--- src/rtl/rst_seq.sv ---
// -----------------------------------------------------------------------------
// rst_seq: reset conditioner for downstream I2C logic.
//
// Synchronises an asynchronous active-low reset request and rejects short
// glitches on it. A qualified request, or a software reset pulse, puts the
// downstream logic into reset. Once the request is released, the reset output
// is held for a further STRETCH_CYCLES cycles. Rejected glitches are counted.
//
// Ports
//   Clk        in   single clock, rising edge
//   Rst        in   asynchronous active-high reset
//   RstReq_n   in   active-low reset request, asynchronous to Clk
//   SwRst      in   software reset pulse, synchronous, active-high
//   RstOut     out  conditioned reset, active-high, driven by a flop
//   RstOut_n   out  inverse of RstOut
//   Ready      out  high only while the sequencer is in RUN
//   GlitchCnt  out  saturating count of rejected request pulses
// -----------------------------------------------------------------------------
module rst_seq #(
   parameter int unsigned SYNC_STAGES    = 2,
   parameter int unsigned FILTER_CYCLES  = 4,
   parameter int unsigned STRETCH_CYCLES = 16
) (
   input  logic       Clk,
   input  logic       Rst,
   input  logic       RstReq_n,
   input  logic       SwRst,
   output logic       RstOut,
   output logic       RstOut_n,
   output logic       Ready,
   output logic [7:0] GlitchCnt
);

   typedef enum logic [1:0] {
      StHold    = 2'd0,
      StStretch = 2'd1,
      StRun     = 2'd2,
      StQualify = 2'd3
   } state_e;

   localparam logic [7:0] StretchLast = 8'(STRETCH_CYCLES - 1);
   localparam logic [7:0] FilterLast  = 8'(FILTER_CYCLES - 1);

   logic [SYNC_STAGES-1:0] r_sync;
   logic                   w_req_sync;
   state_e                 r_state;
   state_e                 w_state_d;
   logic [7:0]             r_scnt;
   logic [7:0]             w_scnt_d;
   logic [7:0]             r_fcnt;
   logic [7:0]             w_fcnt_d;
   logic [7:0]             r_glitch;
   logic [7:0]             w_glitch_d;
   logic                   r_rst_out;
   logic                   r_ready;

   // Synchroniser resets to 0 so the request reads as active until proven idle.
   always_ff @(posedge Clk or posedge Rst) begin
      if (Rst) begin
         r_sync <= '0;
      end else begin
         r_sync <= {r_sync[SYNC_STAGES-2:0], RstReq_n};
      end
   end

   assign w_req_sync = r_sync[SYNC_STAGES-1];

   // Next-state logic; SwRst is tested first everywhere so it dominates ReqSync.
   always_comb begin
      w_state_d  = r_state;
      w_scnt_d   = r_scnt;
      w_fcnt_d   = r_fcnt;
      w_glitch_d = r_glitch;
      unique case (r_state)
         StHold: begin
            if (w_req_sync && !SwRst) begin
               w_state_d = StStretch;
               w_scnt_d  = '0;
            end
         end
         StStretch: begin
            if (!w_req_sync || SwRst) begin
               w_state_d = StHold;
               w_scnt_d  = '0;
            end else if (r_scnt == StretchLast) begin
               w_state_d = StRun;
            end else begin
               w_scnt_d = r_scnt + 8'd1;
            end
         end
         StRun: begin
            if (SwRst) begin
               w_state_d = StHold;
            end else if (!w_req_sync) begin
               w_state_d = StQualify;
               w_fcnt_d  = 8'd1;
            end
         end
         StQualify: begin
            if (SwRst) begin
               w_state_d = StHold;
            end else if (w_req_sync) begin
               // Request vanished before qualifying: count it as a glitch.
               w_state_d = StRun;
               if (r_glitch != 8'hFF) begin
                  w_glitch_d = r_glitch + 8'd1;
               end
            end else if (r_fcnt == FilterLast) begin
               w_state_d = StHold;
            end else begin
               w_fcnt_d = r_fcnt + 8'd1;
            end
         end
         default: begin
            w_state_d = StHold;
         end
      endcase
   end

   // Output flops are loaded from the next state so they track r_state exactly
   // while staying glitch-free.
   always_ff @(posedge Clk or posedge Rst) begin
      if (Rst) begin
         r_state   <= StHold;
         r_scnt    <= '0;
         r_fcnt    <= '0;
         r_glitch  <= '0;
         r_rst_out <= 1'b1;
         r_ready   <= 1'b0;
      end else begin
         r_state   <= w_state_d;
         r_scnt    <= w_scnt_d;
         r_fcnt    <= w_fcnt_d;
         r_glitch  <= w_glitch_d;
         r_rst_out <= (w_state_d == StHold) || (w_state_d == StStretch);
         r_ready   <= (w_state_d == StRun);
      end
   end

   assign RstOut    = r_rst_out;
   assign RstOut_n  = ~r_rst_out;
   assign Ready     = r_ready;
   assign GlitchCnt = r_glitch;

endmodule

--- config.mk ---
export PLATFORM = asap7
export DESIGN_NAME = rst_seq
export DESIGN_NICKNAME = d
export VERILOG_FILES = /design/src/rtl/rst_seq.sv
export SDC_FILE = /design/constraint.sdc
export NUM_CORES = 1
export LEC_CHECK = 0
export CORE_MARGIN = 1.5
export CORE_UTILIZATION = 45
export CORNER = TC
export CTS_BUF_LIST = BUFx8_ASAP7_75t_R
export CTS_CLUSTER_SIZE = 24
export DETAILED_ROUTE_END_ITERATION = 7
export DONT_BUFFER_PORTS = 1
export SLEW_MARGIN = 20
export SYNTH_ARGS = -nofsm -noshare
export SYNTH_HDL_FRONTEND = slang
export SYNTH_SLANG_ARGS = --single-unit
--- constraint.sdc ---
# times in ps, capacitances in fF
create_clock -name Clk -period 230 [get_ports Clk]
set_input_delay 34.5 -clock Clk [delete_from_list [all_inputs] [get_ports Clk]]
set_output_delay 34.5 -clock Clk [all_outputs]
set_load 1 [all_outputs]
==> flow_summary.ini <==
[run_status]
status = finished, violations left
failed_checks = negative setup slack

[finish]
fin_area_um2 = 32.08
fin_cells = 293
layout-drive-gt1-share = 0.3195
area_delta_synth_final_pct = 33.82
mostFrequentLayoutCells = BUFx3, DFFASRHQNx1, TIEHIx1, INVx1
fin_util = 0.6315
n_antenna_cell = 0
nets = 244
final_common_cell = BUFx3

[floorplanning]
fp-row-count = 26
pin_count = 15
dieArea_um2 = 106.0
start_util = 0.4719
coreArea_um2 = 50.80
dieHeight_um = 10.30
die_w_um = 10.30

[critical_path]
rr_worst_depth = 4
cpMaxStageDelayCell = DFFASRHQNx1
path_delay_family = simple AND/OR/NAND/NOR gates
crit_buf_inv = 0
cpPeakStageDelay_ps = 80
crit_arrival_ps = 272
cp_data_required_time_ps = 259
worstSetupEndpointType = register
startpoint_type = register
worstReg2RegStart = r_state[0]
critical_path_class = register to register
rr_endpoint = r_scnt[2]
rrSetupSlack_ps = -14
path_cells = OR3x1 -> OR4x1 -> NAND3x1 -> AND3x1
crit_fanout = 7

[sta]
worst_pin_slew_ps = 87.42
finalWorstSetupSlack_ps = -13.60
slew_viol_final = 0
rsz0062_at_grt = yes
post-route-period-util = 1.059
fin_setup_tns_ps = -63.59
skew_ps = 1.923
max_freq_mhz = 4105
period_needed_ps = 243.6
setup-violations-final = 11
finalHoldViolCount = 0
maxSlewHeadroom = 0.7268

[logic_synthesis]
syn_inst = 163
yosysWarnings = 1
avgSynthCellArea_um2 = 0.1471
synth-seq-cells = 30
synth_flop_cell = DFFASRHQNx1
synth_cell_type_count = 30
synthesis.area_um2 = 23.97
async_flop_share = 1.000
ys_seq_area_frac = 0.4745

[cts]
numCtsBuffers = 5
cts_sinks = 30
h-tree-depth = 2
cts_tree = built
clock_latency_ps = 47
clockRootBuffer = BUFx8
clockBufferDepth = 2
clk_pin_slew_ps = 14

[power]
p_leak_uw = 0.02595
combPwrFrac = 0.226
power.switching_uw = 108.4
p_per_area_mw_per_mm2 = 10900
pwr-share-seq = 0.384
clkPwrFrac = 0.390
p_sw_frac = 0.3100
p_int_uw = 241.3
ir_drop_v = 0.003129

[global_route]
grt_usage = 0.05343
grt_pass1_wl_um = 745
grt_pass1_vias = 1634
grt_max_degree = 12
grt_remaining_overflow = 0

[route]
drt_first_pass_iters = 3
avgViaCountPerCell = 6.014
first_iter_violations = 43
drcViolationCount = 0
ant_nets = 0
wl_um = 456
wl_per_cell_um = 1.556
vias = 1762

[min_path]
worstHoldEndpoint = r_sync[0]
hold_depth = 2
hold_path_class = input pin to register
min_from = RstReq_n

[placement]
place_ws_ps = -15.73
gp_congestion = 0.5391
dp_cells = 273
dp_hpwl_um = 349.1
dpl-instance-area_um2 = 29.25
io_buffers = 0

[run]
cap_violations = 0
## state kept, by name, indices dropped and copies added, names as in the netlist
name       cells
GlitchCnt      8
r_fcnt         8
r_sync         2
RstOut         1
Ready          1
r_scnt         8
r_state        2
## power by group through the flow
stage	Clock (µW)	Sequential, µW	Combinational (µW)
final	136	134	79.2
after global routing	143	135	82.6
after CTS	138	134	74.2
after detailed placement	0	137	68.7
after global placement	0	137	67.4
after floorplan	0	139	47.4
## what timing repair did
| item | 4_1_cts | 5_1_grt |
|---|---|---|
| pin swaps | 10 | 18 |
| hold buffers | 3 | 0 |
| endpoints found under the setup margin | 18 | 21 |
| endpoints found under the hold margin | 9 | 0 |
| setup buffers | 4 | 5 |
| resized for setup | 5 | 7 |
## cells in the mapped netlist, drive strengths merged (2+ instances only)
cell,count,area (µm²)
INV,23,1.006
DFFASRHQN,30,11.37
XNOR2,3,0.5103
OR4,12,1.225
AOI21,2,0.2333
OR5,3,0.3499
NAND3,3,0.4811
OAI21,6,0.6998
AOI22,3,0.4374
BUF,5,0.6124
AND5,2,0.2333
XOR2,2,0.3208
NOR2,5,0.4374
AND2,6,0.5249
AND4,3,0.3062
OR2,2,0.2624
OR3,13,1.137
AO21,7,0.6124
NAND2,9,0.7873
OA21,4,0.4082
AND3,14,1.225
## kinds of logic after synthesis
| logic type | Yosys count | share of synthesized area |
|---|---|---|
| and+or+nand+nor | 73 | 0.2974 |
| DFF | 30 | 0.4745 |
| other | 1 | 0.001825 |
| buffers and inverters | 28 | 0.06752 |
| AOI/OAI and AO/OA | 26 | 0.1241 |
| xor gates and xnor gates | 5 | 0.03467 |
## stage by stage
stage / hold WS [ps] / total power [µW]
6_report: 5.798 / 349.7
5_1_grt: 4.366 / 360.8
4_1_cts: 5.131 / 346.4
3_5_place_dp: 24.19 / 205.4
3_3_place_gp: 24.18 / 204.0
2_1_floorplan: 24.12 / 186.2
## layer usage
| layer | vias up | global-route usage | wire length (µm) |
|---|---|---|---|
| M5 | 0 | 0.01462 | 7 |
| M3 | 87 | 0.1088 | 229 |
| M1 | 688 | - | - |
| M7 | - | 0 | 0 |
| M4 | 7 | 0.02604 | 48 |
| M2 | 980 | 0.1102 | 171 |
| M6 | 0 | 0 | 0 |
## how the worst max path moves through the flow
stage	startpoint	to	slack [ps]	cells after the start
2_1_floorplan	r_state[1]	GlitchCnt[3]	-21	6
3_3_place_gp	r_state[0]	r_scnt[2]	-11	4
3_5_place_dp	r_fcnt[4]	r_fcnt[7]	-16	4
4_1_cts	r_state[0]	r_scnt[2]	-13	4
5_1_grt	r_state[0]	r_scnt[2]	-22	4
6_report	r_state[0]	r_scnt[2]	-14	4
## layout make-up
type	count	area, µm²
timing repair buffer	46	4.272
multi-input combinational	104	11.47
fill	269	18.72
tap	52	1.516
tie	30	1.312
sequential	30	11.37
clock inverter	3	0.1895
inverter	23	1.064
clock buffer	5	0.8748
Note: power is estimated with default switching activity, not from simulation.
